$ cat config.mk
export PLATFORM = asap7
export DESIGN_NAME = multi_timer
export DESIGN_NICKNAME = d
export VERILOG_FILES = /design/src/rtl/multi_timer_pkg.sv /design/src/rtl/multi_timer_channel.sv /design/src/rtl/multi_timer.sv
export SDC_FILE = /design/constraint.sdc
export NUM_CORES = 2
export LEC_CHECK = 0
export BUFFER_PORTS_ARGS = -buffer_cell BUFx2_ASAP7_75t_R
export CAP_MARGIN = 20
export CORE_AREA = 1 1 29.3 29.5
export CORNER = TC
export CTS_CLUSTER_SIZE = 24
export DETAILED_ROUTE_END_ITERATION = 8
export DIE_AREA = 0 0 30.3 30.5
export HOLD_SLACK_MARGIN = 15.0
export PLACE_DENSITY_LB_ADDON = 0.05
export SETUP_SLACK_MARGIN = 5.0
export SKIP_LAST_GASP = 1
export SLEW_MARGIN = 40
export SYNTH_ARGS = -nofsm -noshare
export SYNTH_HDL_FRONTEND = slang
export SYNTH_SLANG_ARGS = --single-unit
$ cat constraint.sdc
# times in ps, capacitances in fF
create_clock -name clk -period 660 [get_ports clk]
set_clock_uncertainty 20 [all_clocks]
set_input_delay 0 -clock clk [delete_from_list [all_inputs] [get_ports clk]]
set_output_delay 0 -clock clk [all_outputs]
set_load 10 [all_outputs]
$ cat src/rtl/multi_timer_pkg.sv
// Shared definitions for the multi-channel timer: channel modes, register map
// and CTRL/STATUS field positions.
package multi_timer_pkg;

  typedef enum logic [2:0] {
    MODE_IDLE     = 3'd0,
    MODE_UP       = 3'd1,
    MODE_DOWN     = 3'd2,
    MODE_FREE_RUN = 3'd3,
    MODE_PERIODIC = 3'd4,
    MODE_UP_DOWN  = 3'd5
  } mode_t;

  localparam logic [1:0] REG_COUNT  = 2'd0;
  localparam logic [1:0] REG_CTRL   = 2'd1;
  localparam logic [1:0] REG_RELOAD = 2'd2;
  localparam logic [1:0] REG_STATUS = 2'd3;

  localparam int unsigned CTRL_MODE_LSB   = 0;
  localparam int unsigned CTRL_MODE_W     = 3;
  localparam int unsigned CTRL_IRQ_EN_BIT = 3;
  localparam int unsigned CTRL_PRESC_LSB  = 4;

  localparam int unsigned STATUS_DONE_BIT = 0;
  localparam int unsigned STATUS_DIR_BIT  = 1;

  // Encodings 6 and 7 have no defined behaviour and are rejected on write.
  function automatic logic mode_legal(input logic [2:0] m);
    return m <= 3'd5;
  endfunction

endpackage

$ cat src/rtl/multi_timer_channel.sv
// One timer channel: count/reload/ctrl registers, prescaler, sticky done flag,
// up/down direction and a per-register read mux.
module timer_channel
  import multi_timer_pkg::*;
#(
  parameter int unsigned COUNTER_WIDTH = 32,
  parameter int unsigned PRESC_WIDTH   = 8
) (
  input  logic                     clk,
  input  logic                     rst,
  input  logic                     we_count,
  input  logic                     we_ctrl,
  input  logic                     we_reload,
  input  logic                     we_status,
  input  logic [COUNTER_WIDTH-1:0] wdata,
  input  logic [1:0]               reg_sel,
  output logic [COUNTER_WIDTH-1:0] rdata,
  output logic                     irq
);

  localparam logic [COUNTER_WIDTH-1:0] C_ONE = COUNTER_WIDTH'(1);
  localparam logic [PRESC_WIDTH-1:0]   P_ONE = PRESC_WIDTH'(1);

  logic [COUNTER_WIDTH-1:0] count;
  logic [COUNTER_WIDTH-1:0] count_nxt;
  logic [COUNTER_WIDTH-1:0] reload;
  mode_t                    mode;
  mode_t                    mode_nxt;
  logic                     irq_en;
  logic                     done;
  logic                     done_set;
  logic                     dir;
  logic                     dir_nxt;
  logic [PRESC_WIDTH-1:0]   presc;
  logic [PRESC_WIDTH-1:0]   pcnt;
  logic                     tick;
  logic                     hold;

  assign tick = (mode != MODE_IDLE) && (pcnt == presc);
  // A COUNT or CTRL write in a tick cycle swallows that tick entirely.
  assign hold = we_count | we_ctrl;

  always_comb begin
    count_nxt = count;
    mode_nxt  = mode;
    dir_nxt   = dir;
    done_set  = 1'b0;
    if (tick && !hold) begin
      case (mode)
        MODE_UP: begin
          if (count >= reload) begin
            done_set = 1'b1;
            mode_nxt = MODE_IDLE;
          end else begin
            count_nxt = count + C_ONE;
          end
        end
        MODE_DOWN: begin
          if (count == '0) begin
            done_set = 1'b1;
            mode_nxt = MODE_IDLE;
          end else begin
            count_nxt = count - C_ONE;
          end
        end
        MODE_FREE_RUN: begin
          done_set  = (count == '1);
          count_nxt = count + C_ONE;
        end
        MODE_PERIODIC: begin
          if (count == '0) begin
            done_set  = 1'b1;
            count_nxt = reload;
          end else begin
            count_nxt = count - C_ONE;
          end
        end
        MODE_UP_DOWN: begin
          if (dir) begin
            if (count >= reload) dir_nxt = 1'b0;
            else                 count_nxt = count + C_ONE;
          end else begin
            if (count == '0) begin
              dir_nxt  = 1'b1;
              done_set = 1'b1;
            end else begin
              count_nxt = count - C_ONE;
            end
          end
        end
        default: ;
      endcase
    end
  end

  always_ff @(posedge clk) begin
    if (rst) begin
      count  <= '0;
      reload <= '0;
      mode   <= MODE_IDLE;
      irq_en <= 1'b0;
      presc  <= '0;
      done   <= 1'b0;
      dir    <= 1'b1;
      pcnt   <= '0;
    end else begin
      count <= we_count ? wdata : count_nxt;
      if (we_reload) reload <= wdata;
      if (we_ctrl) begin
        mode   <= mode_t'(wdata[CTRL_MODE_LSB +: CTRL_MODE_W]);
        irq_en <= wdata[CTRL_IRQ_EN_BIT];
        presc  <= wdata[CTRL_PRESC_LSB +: PRESC_WIDTH];
        dir    <= 1'b1;
      end else begin
        mode <= mode_nxt;
        dir  <= dir_nxt;
      end
      // Set beats a simultaneous write-one-to-clear.
      if (done_set)                                done <= 1'b1;
      else if (we_status && wdata[STATUS_DONE_BIT]) done <= 1'b0;
      if (hold || tick || mode == MODE_IDLE) pcnt <= '0;
      else                                   pcnt <= pcnt + P_ONE;
    end
  end

  always_comb begin
    rdata = '0;
    case (reg_sel)
      REG_COUNT:  rdata = count;
      REG_CTRL: begin
        rdata[CTRL_MODE_LSB +: CTRL_MODE_W]   = mode;
        rdata[CTRL_IRQ_EN_BIT]                = irq_en;
        rdata[CTRL_PRESC_LSB +: PRESC_WIDTH]  = presc;
      end
      REG_RELOAD: rdata = reload;
      REG_STATUS: begin
        rdata[STATUS_DONE_BIT] = done;
        rdata[STATUS_DIR_BIT]  = dir;
      end
      default: ;
    endcase
  end

  assign irq = done & irq_en;

endmodule

$ cat src/rtl/multi_timer.sv
// Multi-channel timer peripheral: register address decode, access error
// detection, read-data mux and interrupt aggregation around NUM_CH channels.
module multi_timer
  import multi_timer_pkg::*;
#(
  parameter  int unsigned COUNTER_WIDTH = 32,
  parameter  int unsigned NUM_CH        = 4,
  parameter  int unsigned PRESC_WIDTH   = 8,
  localparam int unsigned ADDR_W        = ($clog2(NUM_CH) + 2 < 3) ? 3 : $clog2(NUM_CH) + 2
) (
  input  logic                     clk,
  input  logic                     rst,
  input  logic                     en,
  input  logic                     we,
  input  logic                     re,
  input  logic [ADDR_W-1:0]        addr,
  input  logic [COUNTER_WIDTH-1:0] wdata,
  output logic [COUNTER_WIDTH-1:0] rdata,
  output logic                     err,
  output logic [NUM_CH-1:0]        irq,
  output logic                     irq_any
);

  localparam int unsigned    CH_W     = ADDR_W - 2;
  localparam logic [CH_W:0]  NUM_CH_L = (CH_W + 1)'(NUM_CH);

  logic [CH_W-1:0]          ch_idx;
  logic [1:0]               reg_idx;
  logic                     ch_ok;
  logic                     bad_ctrl;
  logic                     wr_ok;
  logic                     rd_ok;
  logic [COUNTER_WIDTH-1:0] ch_rdata [NUM_CH];

  assign ch_idx   = addr[ADDR_W-1:2];
  assign reg_idx  = addr[1:0];
  assign ch_ok    = {1'b0, ch_idx} < NUM_CH_L;
  assign bad_ctrl = (reg_idx == REG_CTRL) && !mode_legal(wdata[CTRL_MODE_LSB +: CTRL_MODE_W]);

  assign err   = en & ((we & re) | ((we | re) & ~ch_ok) | (we & bad_ctrl));
  assign wr_ok = en & we & ~err;
  assign rd_ok = en & re & ~err;

  for (genvar g = 0; g < NUM_CH; g++) begin : g_ch
    logic sel;
    assign sel = wr_ok && (ch_idx == CH_W'(g));

    timer_channel #(
      .COUNTER_WIDTH (COUNTER_WIDTH),
      .PRESC_WIDTH   (PRESC_WIDTH)
    ) u_chan (
      .clk       (clk),
      .rst       (rst),
      .we_count  (sel && reg_idx == REG_COUNT),
      .we_ctrl   (sel && reg_idx == REG_CTRL),
      .we_reload (sel && reg_idx == REG_RELOAD),
      .we_status (sel && reg_idx == REG_STATUS),
      .wdata     (wdata),
      .reg_sel   (reg_idx),
      .rdata     (ch_rdata[g]),
      .irq       (irq[g])
    );
  end

  always_comb begin
    rdata = '0;
    if (rd_ok) begin
      for (int unsigned i = 0; i < NUM_CH; i++) begin
        if (ch_idx == CH_W'(i)) rdata = ch_rdata[i];
      end
    end
  end

  assign irq_any = |irq;

endmodule

$ cat asap7_excerpts/config.mk
# Some lines of asap7/config.mk
# A value set with ?= is a default, which the design's own settings replace.
export DONT_USE_CELLS          = *x1p*_ASAP7* *xp*_ASAP7*
export DONT_USE_CELLS          += SDF* ICG*
export PLACE_DENSITY ?= 0.60
export MIN_ROUTING_LAYER       ?= M2
export MIN_CLK_ROUTING_LAYER   ?= M4
export MAX_ROUTING_LAYER       ?= M7
$ cat asap7_excerpts/tech.lef
# Some lines of asap7/lef/asap7_tech_1x_201209.lef
LAYER M2
  TYPE ROUTING ;
  DIRECTION HORIZONTAL ;
  WIDTH 0.018 ;
  PITCH 0.045 0.036 ;
END M2
LAYER M3
  TYPE ROUTING ;
  DIRECTION VERTICAL ;
  PITCH 0.036 ;
  WIDTH 0.018 ;
END M3
LAYER M4
  TYPE ROUTING ;
  DIRECTION HORIZONTAL ;
  PITCH 0.048 ;
  WIDTH 0.024 ;
END M4
LAYER M5
  TYPE ROUTING ;
  DIRECTION VERTICAL ;
  PITCH 0.048 ;
  WIDTH 0.024 ;
END M5
LAYER M6
  TYPE ROUTING ;
  DIRECTION HORIZONTAL ;
  PITCH 0.064 ;
  WIDTH 0.032 ;
END M6
LAYER M7
  TYPE ROUTING ;
  DIRECTION VERTICAL ;
  PITCH 0.064 ;
  WIDTH 0.032 ;
  TYPE ROUTING ;
  DIRECTION VERTICAL ;
END M7
# Some lines of asap7/lef/asap7sc7p5t_28_R_1x_220121a.lef
SITE asap7sc7p5t
  CLASS CORE ;
  SIZE 0.054 BY 0.270 ;
END asap7sc7p5t
$ cat asap7_excerpts/setRC.tcl
# Some lines of asap7/setRC.tcl
# Resistance in kohm and capacitance in fF, per um of wire. Final timing uses extracted values instead.
set_layer_rc -layer M2 -resistance 4.62311E-02 -capacitance 1.84542E-01
set_layer_rc -layer M3 -resistance 3.63251E-02 -capacitance 1.53955E-01
set_layer_rc -layer M4 -resistance 2.03083E-02 -capacitance 1.89434E-01
set_layer_rc -layer M5 -resistance 1.93005E-02 -capacitance 1.71593E-01
set_layer_rc -layer M6 -resistance 1.18619E-02 -capacitance 1.76146E-01
set_layer_rc -layer M7 -resistance 1.25311E-02 -capacitance 1.47030E-01
set_wire_rc -signal -resistance 3.23151E-02 -capacitance 1.73323E-01
set_wire_rc -clock -resistance 5.13971E-02 -capacitance 1.44549E-01
$ cat asap7_excerpts/cells.lib
/* Excerpt of the cell library that the flow read, with its values unchanged. Cells: for some kinds
   of gate, the type with the most total area after synthesis. Some cells of the worst setup path
   after layout are included. Some of that path's arcs have their delay table, in full. Further
   tables are examples, with their first few index points only. Units and nominal conditions, the
   same in each file, are given once. Other cells, attributes and tables are omitted. */
/* asap7/lib/NLDM/asap7sc7p5t_INVBUF_RVT_TT_nldm_220122.lib.gz */
library (asap7sc7p5t_INVBUF_RVT_TT_nldm_211120) {
  delay_model : table_lookup;
  capacitive_load_unit (1,ff);
  leakage_power_unit : "1pW";
  time_unit : "1ps";
  voltage_unit : "1V";
  nom_temperature : 25;
  nom_voltage : 0.7;
  operating_conditions (PVT_0P7V_25C) {
    process : 1;
    temperature : 25;
    voltage : 0.7;
  }
  lu_table_template (delay_template_7x7_x1) {
    variable_1 : input_net_transition;
    variable_2 : total_output_net_capacitance;
  }
  cell (BUFx2_ASAP7_75t_R) {
    area : 0.0729;
    pin (Y) {
      direction : output;
      function : "A";
      timing () {
        related_pin : "A";
        timing_sense : positive_unate;
        timing_type : combinational;
        cell_fall (delay_template_7x7_x1) {
          index_1 ("5, 10, 20, 40, 80, 160, 320");
          index_2 ("1.44, 2.88, 5.76, 11.52, 23.04, 46.08, 92.16");
          values ( \
            "18.469, 21.5177, 26.7805, 36.4587, 55.2937, 92.8053, 167.651", \
            "20.1543, 23.2247, 28.4881, 38.1668, 57.0363, 94.5265, 169.396", \
            "23.8343, 26.8191, 32.0155, 41.7962, 60.6564, 98.2173, 173.081", \
            "30.2713, 33.4216, 38.7057, 48.4234, 67.1997, 104.667, 179.54", \
            "39.1506, 42.5447, 48.1008, 57.9234, 76.8625, 114.324, 189.127", \
            "51.4428, 55.2048, 61.1634, 71.2342, 90.1515, 127.804, 202.553", \
            "67.8243, 72.1925, 78.8022, 89.4095, 108.375, 145.638, 220.33" \
          );
        }
      }
    }
    pin (A) {
      direction : input;
      capacitance : 0.534279;
      rise_capacitance : 0.534279;
      fall_capacitance : 0.53423;
    }
  }
}
/* asap7/lib/NLDM/asap7sc7p5t_OA_RVT_TT_nldm_211120.lib.gz */
library (asap7sc7p5t_OA_RVT_TT_nldm_211120) {
  lu_table_template (delay_template_7x7_x1) {
    variable_1 : input_net_transition;
    variable_2 : total_output_net_capacitance;
  }
  power_lut_template (power_template_7x7_x1) {
    variable_1 : input_transition_time;
    variable_2 : total_output_net_capacitance;
  }
  cell (OA211x2_ASAP7_75t_R) {
    area : 0.11664;
    leakage_power () {
      value : 158.446;
    }
    pin (Y) {
      direction : output;
      function : "(A1 * B * C) + (A2 * B * C)";
      timing () {
        related_pin : "A2";
        timing_sense : positive_unate;
        timing_type : combinational;
        cell_fall (delay_template_7x7_x1) {
          index_1 ("5, 10, 20, 40, 80, 160, 320");
          index_2 ("1.44, 2.88, 5.76, 11.52, 23.04, 46.08, 92.16");
          values ( \
            "31.5578, 35.5282, 41.8861, 52.5695, 72.0952, 109.872, 184.95", \
            "32.887, 36.8456, 43.1907, 53.945, 73.4635, 111.245, 186.321", \
            "35.7935, 39.7477, 46.1009, 56.8596, 76.3913, 114.163, 189.254", \
            "42.454, 46.3592, 52.7151, 63.1819, 82.8913, 120.75, 195.743", \
            "53.2941, 57.3994, 63.9327, 74.7721, 94.315, 132.015, 206.982", \
            "68.507, 72.948, 79.8174, 90.9587, 110.754, 148.618, 223.711", \
            "90.3945, 95.163, 102.684, 114.278, 134.36, 172.45, 247.637" \
          );
        }
      }
      internal_power () {
        related_pin : "C";
        when : "(!A1 * A2 * B)";
        rise_power (power_template_7x7_x1) {
          index_1 ("5, 10, 20");
          index_2 ("1.44, 2.88");
          values ( \
            "0.182451, 0.188444", \
            "0.18054, 0.186668", \
            "0.179179, 0.184837" \
          );
        }
      }
    }
    pin (A1) {
      direction : input;
      capacitance : 0.488092;
      rise_capacitance : 0.483123;
      fall_capacitance : 0.488092;
    }
    pin (A2) {
      direction : input;
      capacitance : 0.516908;
      rise_capacitance : 0.516651;
      fall_capacitance : 0.516908;
    }
    pin (B) {
      direction : input;
      capacitance : 0.393812;
      rise_capacitance : 0.393812;
      fall_capacitance : 0.387549;
    }
    pin (C) {
      direction : input;
      capacitance : 0.404454;
      rise_capacitance : 0.404454;
      fall_capacitance : 0.395856;
    }
  }
}
/* asap7/lib/NLDM/asap7sc7p5t_SEQ_RVT_TT_nldm_220123.lib */
library (asap7sc7p5t_SEQ_RVT_TT_nldm_220123) {
  power_lut_template (passive_power_template_7x1) {
    variable_1 : input_transition_time;
  }
  cell (DFFHQNx1_ASAP7_75t_R) {
    area : 0.2916;
    leakage_power () {
      value : 229.737;
    }
    pin (QN) {
      direction : output;
      function : "IQN";
    }
    pin (CLK) {
      direction : input;
      capacitance : 0.474736;
      rise_capacitance : 0.474467;
      fall_capacitance : 0.474736;
      internal_power () {
        when : "(!D * !QN)";
        fall_power (passive_power_template_7x1) {
          index_1 ("5, 10, 20");
          values ( \
            "0.573837, 0.570405, 0.564506" \
          );
        }
      }
    }
    pin (D) {
      direction : input;
      capacitance : 0.558822;
      rise_capacitance : 0.558822;
      fall_capacitance : 0.555706;
    }
    ff (IQN,IQNN) {
      clocked_on : "CLK";
      next_state : "!D";
    }
  }
}
/* asap7/lib/NLDM/asap7sc7p5t_SIMPLE_RVT_TT_nldm_211120.lib.gz */
library (asap7sc7p5t_SIMPLE_RVT_TT_nldm_211120) {
  lu_table_template (delay_template_7x7_x1) {
    variable_1 : input_net_transition;
    variable_2 : total_output_net_capacitance;
  }
  cell (AND5x1_ASAP7_75t_R) {
    area : 0.11664;
    pin (Y) {
      direction : output;
      function : "(A * B * C * D * E)";
      timing () {
        related_pin : "E";
        timing_sense : positive_unate;
        timing_type : combinational;
        cell_rise (delay_template_7x7_x1) {
          index_1 ("5, 10, 20, 40, 80, 160, 320");
          index_2 ("5.76, 11.52, 23.04, 46.08, 92.16, 184.32, 368.64");
          values ( \
            "60.6385, 84.1885, 129.857, 220.712, 402.285, 765.358, 1491.16", \
            "61.6169, 85.1596, 130.832, 221.673, 403.258, 766.331, 1492.13", \
            "63.2084, 86.7433, 132.407, 223.264, 404.848, 767.922, 1493.72", \
            "65.7611, 89.3145, 134.986, 225.854, 407.423, 770.498, 1496.3", \
            "69.8445, 93.4479, 139.169, 230.035, 411.609, 774.541, 1500.48", \
            "75.2529, 99.0913, 145.077, 236.026, 417.502, 780.467, 1506.36", \
            "82.703, 106.835, 152.879, 243.945, 425.784, 788.803, 1514.52" \
          );
        }
      }
    }
    pin (A) {
      direction : input;
      capacitance : 0.515454;
      rise_capacitance : 0.513543;
      fall_capacitance : 0.515454;
    }
    pin (B) {
      direction : input;
      capacitance : 0.467662;
      rise_capacitance : 0.467662;
      fall_capacitance : 0.45698;
    }
    pin (C) {
      direction : input;
      capacitance : 0.466734;
      rise_capacitance : 0.466734;
      fall_capacitance : 0.454886;
    }
    pin (D) {
      direction : input;
      capacitance : 0.468173;
      rise_capacitance : 0.468173;
      fall_capacitance : 0.455267;
    }
    pin (E) {
      direction : input;
      capacitance : 0.505024;
      rise_capacitance : 0.505024;
      fall_capacitance : 0.491115;
    }
  }
  cell (NAND2x1_ASAP7_75t_R) {
    area : 0.08748;
    leakage_power () {
      value : 91.2355;
    }
    pin (Y) {
      direction : output;
      function : "(!A) + (!B)";
    }
    pin (A) {
      direction : input;
      capacitance : 0.990183;
      rise_capacitance : 0.990183;
      fall_capacitance : 0.953971;
    }
    pin (B) {
      direction : input;
      capacitance : 0.990331;
      rise_capacitance : 0.988843;
      fall_capacitance : 0.990331;
    }
  }
}
### After elaboration in Yosys (flattened, before gate mapping)

Index checks and enable logic that the tools add are counted.

| storage, ports and cells | value |
|---|---|
| register bits after elaboration | 344 |
| bits of input ports | 41 |
| output and inout bits | 38 |
| logic and storage cells | 314 |

| cells by class | value |
|---|---|
| add/sub/neg operators | 12 |
| order comparisons | 5 |
| eq/ne operators | 42 |
| multiplexer cells | 101 |
| bitwise gates (word level) | 17 |
| reductions and logical operators | 105 |

Operators by type and width:

| cell | number |
|---|---|
| two-way mux 32 bit | 29 |
| one-hot mux 32 bit (5 select lines) | 4 |
| one-hot mux 20 bit (2 select lines) | 4 |
| adder 32 x 1 -> 32 bit (second input constant) | 4 |
| == test 32 bit (second input constant) | 4 |
| greater-or-equal comparator 32 bit | 4 |
| zero test 32 bit | 4 |
| subtractor 32 x 1 -> 32 bit (second input constant) | 4 |
| one-hot mux 10 bit (3 select lines) | 4 |
| two-way mux 3 bit | 16 |
| logical AND 1 bit | 33 |
| adder 8 x 1 -> 8 bit (second input constant) | 4 |
| == test 8 bit | 4 |
| two-way mux 1 bit | 32 |
| one-hot mux 2 bit (4 select lines) | 4 |
| == test 3 x 2 -> 1 bit (second input constant) | 8 |
| == test 3 bit (second input constant) | 8 |
| != test 3 x 1 -> 1 bit (second input constant) | 8 |
| one-hot mux 3 bit (2 select lines) | 4 |
| nonzero test 2 bit | 12 |
| nonzero test 3 bit | 8 |
| nonzero test 6 bit | 4 |
| OR reduction 2 bit | 12 |
| one-hot mux 1 bit (4 select lines) | 4 |
| other kinds (14) | 60 |

### Longest topological paths before layout

| logic depth | value |
|---|---|
| word-level depth | 15 |
| depth in mapped cells | 13 |
| depth with buffers taken out | 10 |

### Modules after synthesis

Synthesis repeated with hierarchy kept, for this count alone.

| unflattened totals | value |
|---|---|
| cells, all modules | 4002 |
| area total of the unflattened synthesis | 468.966 µm² |

By module, submodules not included:

| module | times used | cells each | area an instance (µm²) | seq. area each (µm²) |
|---|---|---|---|---|
| timer_channel at g_ch[0].u_chan ... | 3 | 953 | 112.733 | 25.078 |
| timer_channel at g_ch[3].u_chan | 1 | 925 | 109.394 | 25.078 |
| multi_timer | 1 | 218 | 21.374 | 0.000 |

### Worst setup path before layout

No wires, ideal clock.

| timing path | value |
|---|---|
| kind | reg2reg |
| start | register g_ch[0].u_chan.count[0] |
| end | register g_ch[0].u_chan.count[31] |
| library setup time | 20.1 ps |
| arrival time | 495.8 ps |
| required time | 619.9 ps |
| setup slack | 124.1 ps |
| stages on the path, launching flop included | 13 |
| path buffers | 2 |
| period minus slack after synthesis | 535.9 ps |
| path through | DFFHQNx1 > OR3x1 > BUFx2 > OR4x1 > BUFx2 > OR3x1 > OR5x1 > OR3x1 > OR4x1 > OR4x1 > OAI21x1 > AO221x1 > OA211x2 |

| between the ends | value |
|---|---|
| cells in the longest elaborated chain, start to end | 6 |
| elaborated cells on any way between the ends | 11 |
| classes of those cells | 2 x add/sub; 1 x order compare; 7 x mux; 1 x reduce/logical |

Ends and longest elaborated chain:

| element | RTL line | RTL |
|---|---|---|
| start, declared | multi_timer_channel.sv:24 | `logic [COUNTER_WIDTH-1:0] count;` |
| start signal, assigned | multi_timer_channel.sv:107 | `count <= we_count ? wdata : count_nxt;` |
| subtractor 32 x 1 -> 32 bit, or another cell as far along | multi_timer_channel.sv:63, multi_timer_channel.sv:75, multi_timer_channel.sv:87 |  |
| two-way mux 32 bit, on equally long branches | n/a |  |
| two-way mux 32 bit | multi_timer_channel.sv:79 | `if (dir) begin` |
| one-hot mux 32 bit (5 select lines) (*) | multi_timer_channel.sv:49 | `case (mode)` |
| two-way mux 32 bit (*) | multi_timer_channel.sv:48 | `if (tick && !hold) begin` |
| two-way mux 32 bit (*) | multi_timer_channel.sv:107 |  |

Mark *: on every way between the ends. The rest lies on a longest branch, timed or not. The select of a mux whose other input is x is not followed.
A chain may end at the register's enable or synchronous reset.

### Worst setup path in the final report

| timing path | value |
|---|---|
| start | register g_ch[0].u_chan.count[4] |
| end | register g_ch[0].u_chan.count[27] |

Same word-level chain as after synthesis.

### Use of the excerpt's cells after synthesis

Instances and area:

| cell type | number | total area (µm²) |
|---|---|---|
| DFFHQNx1 | 344 | 100.310 |
| OA211x2 | 327 | 38.141 |
| NAND2x1 | 317 | 27.731 |
| BUFx2 | 345 | 25.150 |
| AND5x1 | 29 | 3.383 |
| types not in the excerpt (36) | 2312 | 240.920 |
| total | 3674 | 435.636 |

### Cell delays on the worst setup path of the routed design

Extracted parasitics: loads include the wires, and delays are computed at the effective capacitance, not at the whole load.

| launch | value |
|---|---|
| kind | reg2reg |
| launch clock arrival | 97.1 ps |

Arc by arc:

| cell type | timing arc | edge in and out | input wire delay (ps) | input transition (ps) | fanout | load capacitance (fF) | cell delay (ps) |
|---|---|---|---|---|---|---|---|
| DFFHQNx1 | CLK->QN | rise->rise | 0.0 | 17.1 | 10 | 8.24 | 86.7 |
| AND5x1 | E->Y | rise->rise | 1.3 | 85.1 | 5 | 3.60 | 61.1 |
| AND4x1 | D->Y | rise->rise | 0.5 | 42.0 | 8 | 7.08 | 63.3 |
| AND4x1 | C->Y | rise->rise | 1.3 | 72.2 | 3 | 2.43 | 48.5 |
| AND4x1 | D->Y | rise->rise | 0.3 | 30.8 | 5 | 4.29 | 50.5 |
| NOR2x1 | A->Y | rise->fall | 0.4 | 47.6 | 18 | 16.55 | 74.3 |
| AO32x1 | B1->Y | fall->fall | 3.0 | 131.5 | 2 | 1.32 | 61.0 |
| OA211x2 | A2->Y | fall->fall | 0.1 | 18.4 | 1 | 0.57 | 32.9 |
| AO221x1 | B1->Y | fall->fall | 0.0 | 14.5 | 1 | 0.43 | 27.9 |
| OA211x2 | B->Y | fall->fall | 0.0 | 11.4 | 1 | 0.64 | 35.0 |
| BUFx2 | A->Y | fall->fall | 0.1 | 14.8 | 1 | 0.62 | 20.2 |

| at the end point | value |
|---|---|
| arrival time | 665.6 ps |
| required time | 734.8 ps |
| setup slack | 69.2 ps |

==> results by group <==
Detailed routing
  • Initial DRC Count: approximately 1200
  • Final wirelength: about 15 mm
  • Post-DRT Antenna Nets: 0
  • Post-route DRC: 0
  • M3 wire len: 7.00 mm
  • Drt pass-1 iters: 6
  • Routed vias: about 40000
  • M4 wire length: between 2 and 3 mm
  • M2 wire length: about 5.2 mm
  • Routed WL per cell: roughly 3.8 µm
  • Via density: ~10

Final layout
  • # diodes: 0
  • Ratio of cells with drive above 1 in the final layout: between 40% and 50%
  • Area grow syn2layout: 5.19%
  • Layout Nets: between 3000 and 4000
  • Final Instance Area: ~460 µm²

CTS
  • Buffer count from post-CTS setup fixing: 0
  • Htree depth: 1
  • CTS max path bufs: 3
  • # clock sinks: between 300 and 400
  • CTS tree: built
  • Num CTS Buffers: 22
  • Clock-pin slew on the worst setup and hold paths: about 20 ps
  • Worst-Skew Late Latency: 99 ps
  • CTS root buffer: BUFx8

Floorplanning
  • Die ar.: about 920 µm²
  • Die width: slightly above 30 µm
  • Total core area: about 800 µm²
  • Initial Util: roughly 54%
  • Die H: 30.5 µm
  • Rows: 105
  • I/O Pins: roughly 80

STA
  • Slew Viols, Final: 0
  • Final hold viol count: 0
  • Sum Neg Setup Slack: 0 ps
  • Slew HR: 42.2%
  • RSZ-0062 raised after global routing: no
  • Min Tclk post-route: ~590 ps
  • FMAX: 1690 MHz
  • Worst-Margin Slew: about 180 ps
  • Fin Hold WS: between 15 and 20 ps
  • Period utilization: between 80% and 90%
  • Worst setup margin: 69.2 ps
  • Final setup fails: 0

Place
  • Pre-CTS WS: 91.2 ps
  • Gpl congestion: 0.672
  • Detailed placer's ending HPWL: around 11 mm
  • Placed cell area: approximately 430 µm²
  • PortBufs: around 80

Yosys
  • Synthesized Nets: roughly 3700
  • Synth area leader: DFFHQNx1
  • Avg Inst Size Synth: 0.119 µm²
  • Netlist cell types: between 40 and 50
  • Top-area cell type share of the netlist area: between 20% and 30%
  • Syn. warnings: 1
  • Mapped Area: around 440 µm²
  • Cells after synthesis: 3674
  • Async SR Flop Fraction: 0%
  • Most area-consuming cells after synthesis: DFFHQNx1, OA211x2, NAND2x1
  • Seq/Total Area, Yosys: a little under a quarter
  • Main flop type after synthesis: DFFHQNx1
  • #FFs+latches synth: between 300 and 400

Global route
  • Global-route wire length before repair: 21.2 mm
  • Largest net degree at the start of global routing: about 110
  • Vias in the first global route: between 30000 and 40000
  • Grt ovf: 0
  • GRT Total Usage: 18.7%

Critical path
  • Startpoint Class: register
  • Crit path cell chain: AND5x1, AND4x1, AND4x1, AND4x1, NOR2x1, AO32x1, OA211x2, AO221x1, OA211x2, BUFx2
  • Stages on worst setup path: 10
  • WS Path Type: reg2reg
  • Element type at the critical path end: register
  • Worst R2R Path Depth: 10
  • Slowest-stage cell, CP: DFFHQNx1
  • Required @ worst endpoint: about 730 ps
  • Crit Path Max Fanout: 18
  • Reg2reg end: g_ch[0].u_chan.count[27]$_SDFFE_PP0P_
  • RR Startpoint: g_ch[0].u_chan.count[4]$_SDFFE_PP0P_
  • Most used cell, CP: AND4x1
  • Reg2Reg Setup Slack: slightly below 70 ps
  • Crit path launch: g_ch[0].u_chan.count[4]$_SDFFE_PP0P_
  • Buffer and inverter count on the worst path: 1
  • Crit path arrival time: ~670 ps
  • Max incr delay on CP: roughly 87 ps
  • Top Family by Delay on Critical Path: simple AND/OR/NAND/NOR gates

Pwr
  • Maximum VDD drop: around 2.9 mV
  • PD cells: roughly 3300 mW/mm²
  • Pleak: 0.488 µW

Worst hold path
  • Hold depth: 6
  • Worst Hold Path EP: g_ch[2].u_chan.presc[3]$_SDFFE_PP0P_
  • Worst hold path class: in2reg
  • Hold Crit Start: wdata[7]

Job
  • Max-cap violations: 0

Status
  • Status: finished clean
## cells in the final DEF (no fill, tap or decap), types with 59 or more instances in the layout
cell and n:
AND2x2 159, AND3x1 160, AND4x1 66, AO21x1 221, AO221x1 70, AO22x1 87
BUFx2 303, DFFHQNx1 344, INVx1 260, NAND2x1 317, NOR2x1 118, OA211x2 327
OA21x2 267, OAI21x1 82, OAI22x1 71, OR2x2 64, OR3x1 144, OR4x1 59
XNOR2x2 152
## Yosys cell counts (52+ instances only)
library cell  count
BUFx2           345
DFFHQNx1        344
OA211x2         327
NAND2x1         317
OA21x2          267
INVx1           262
AO21x1          221
AND3x1          160
AND2x2          159
XNOR2x2         152
OR3x1           144
NOR2x1          118
AO22x1           87
OAI21x1          82
OAI22x1          71
AO221x1          70
AND4x1           66
OR2x2            64
OR4x1            59
AOI21x1          56
AO32x1           52
## per-stage QoR
step                std cells  util (%)  power, µW
floorplan                3674         -        919
global placement         3709      53.4        978
detailed placement       3723      53.8        979
CTS                      3986      57.1       1520
global route             3993      57.2       1550
finish                   3993      57.2       1530
## routing by layer
| metal | vias up | share of wire (%) | track usage (%) |
|---|---|---|---|
| M7 | - | 0 | 0 |
| M6 | 0 | 0.053 | 0 |
| M5 | 6 | 2.7 | 3.11 |
| M4 | 368 | 17 | 6.99 |
| M3 | 4119 | 46 | 36.6 |
| M2 | 21901 | 34 | 44.6 |
| M1 | 13550 | - | - |
## logic make-up (layout without fill, tap and decap cells)
family	Yosys count	count (layout)	synth area share, %
compound gates	1387	1387	37.7
buf+inv	610	666	8.48
fa+ha+maj	14	14	0.422
flops	344	344	23.0
simple gates	1141	1141	23.8
xor+xnor	178	178	6.55
## how the worst max path moves through the flow
stage / slack (ps) / to
floorplan: 124 / g_ch[0].u_chan.count[31]$_SDFFE_PP0P_
global placement: 97 / g_ch[0].u_chan.count[31]$_SDFFE_PP0P_
CTS: 89 / g_ch[0].u_chan.count[31]$_SDFFE_PP0P_
detailed placement: 91 / g_ch[0].u_chan.count[31]$_SDFFE_PP0P_
finish: 69 / g_ch[0].u_chan.count[27]$_SDFFE_PP0P_
global route: 67 / g_ch[0].u_chan.count[27]$_SDFFE_PP0P_
## what timing repair did
item	in CTS	in global routing
resized for setup	0	0
endpoints found under the setup margin	0	0
hold endpoints to repair	325	1
hold buffers	223	2
## tightest hold or removal path, cell delays in order
cell	delay, ps
BUFx2	15
BUFx2	17
BUFx2	17
BUFx2	18
BUFx2	37
OA211x2	43
## area by class of cell
cell class              count  area [µm²]
multi-input cells        2720         298
inverters                 262        11.5
repair buffers            364        30.5
clock inverters             9        1.05
clock buffers              31        8.84
fillers                  4367         342
flip-flops and latches    344         100
well taps                 263        7.67
## registers in the layout, summed over array words and instances (netlist names)
name                count
g_ch.u_chan.pcnt       32
g_ch.u_chan.reload    128
g_ch.u_chan.irq_en      4
g_ch.u_chan.dir         4
g_ch.u_chan.done        4
g_ch.u_chan.mode       12
g_ch.u_chan.presc      32
g_ch.u_chan.count     128
## power by group
part	internal (µW)	switching, µW
clock	290	255
sequential	624	9.78
combinational	141	212
Note: power is estimated with default switching activity, not from simulation.
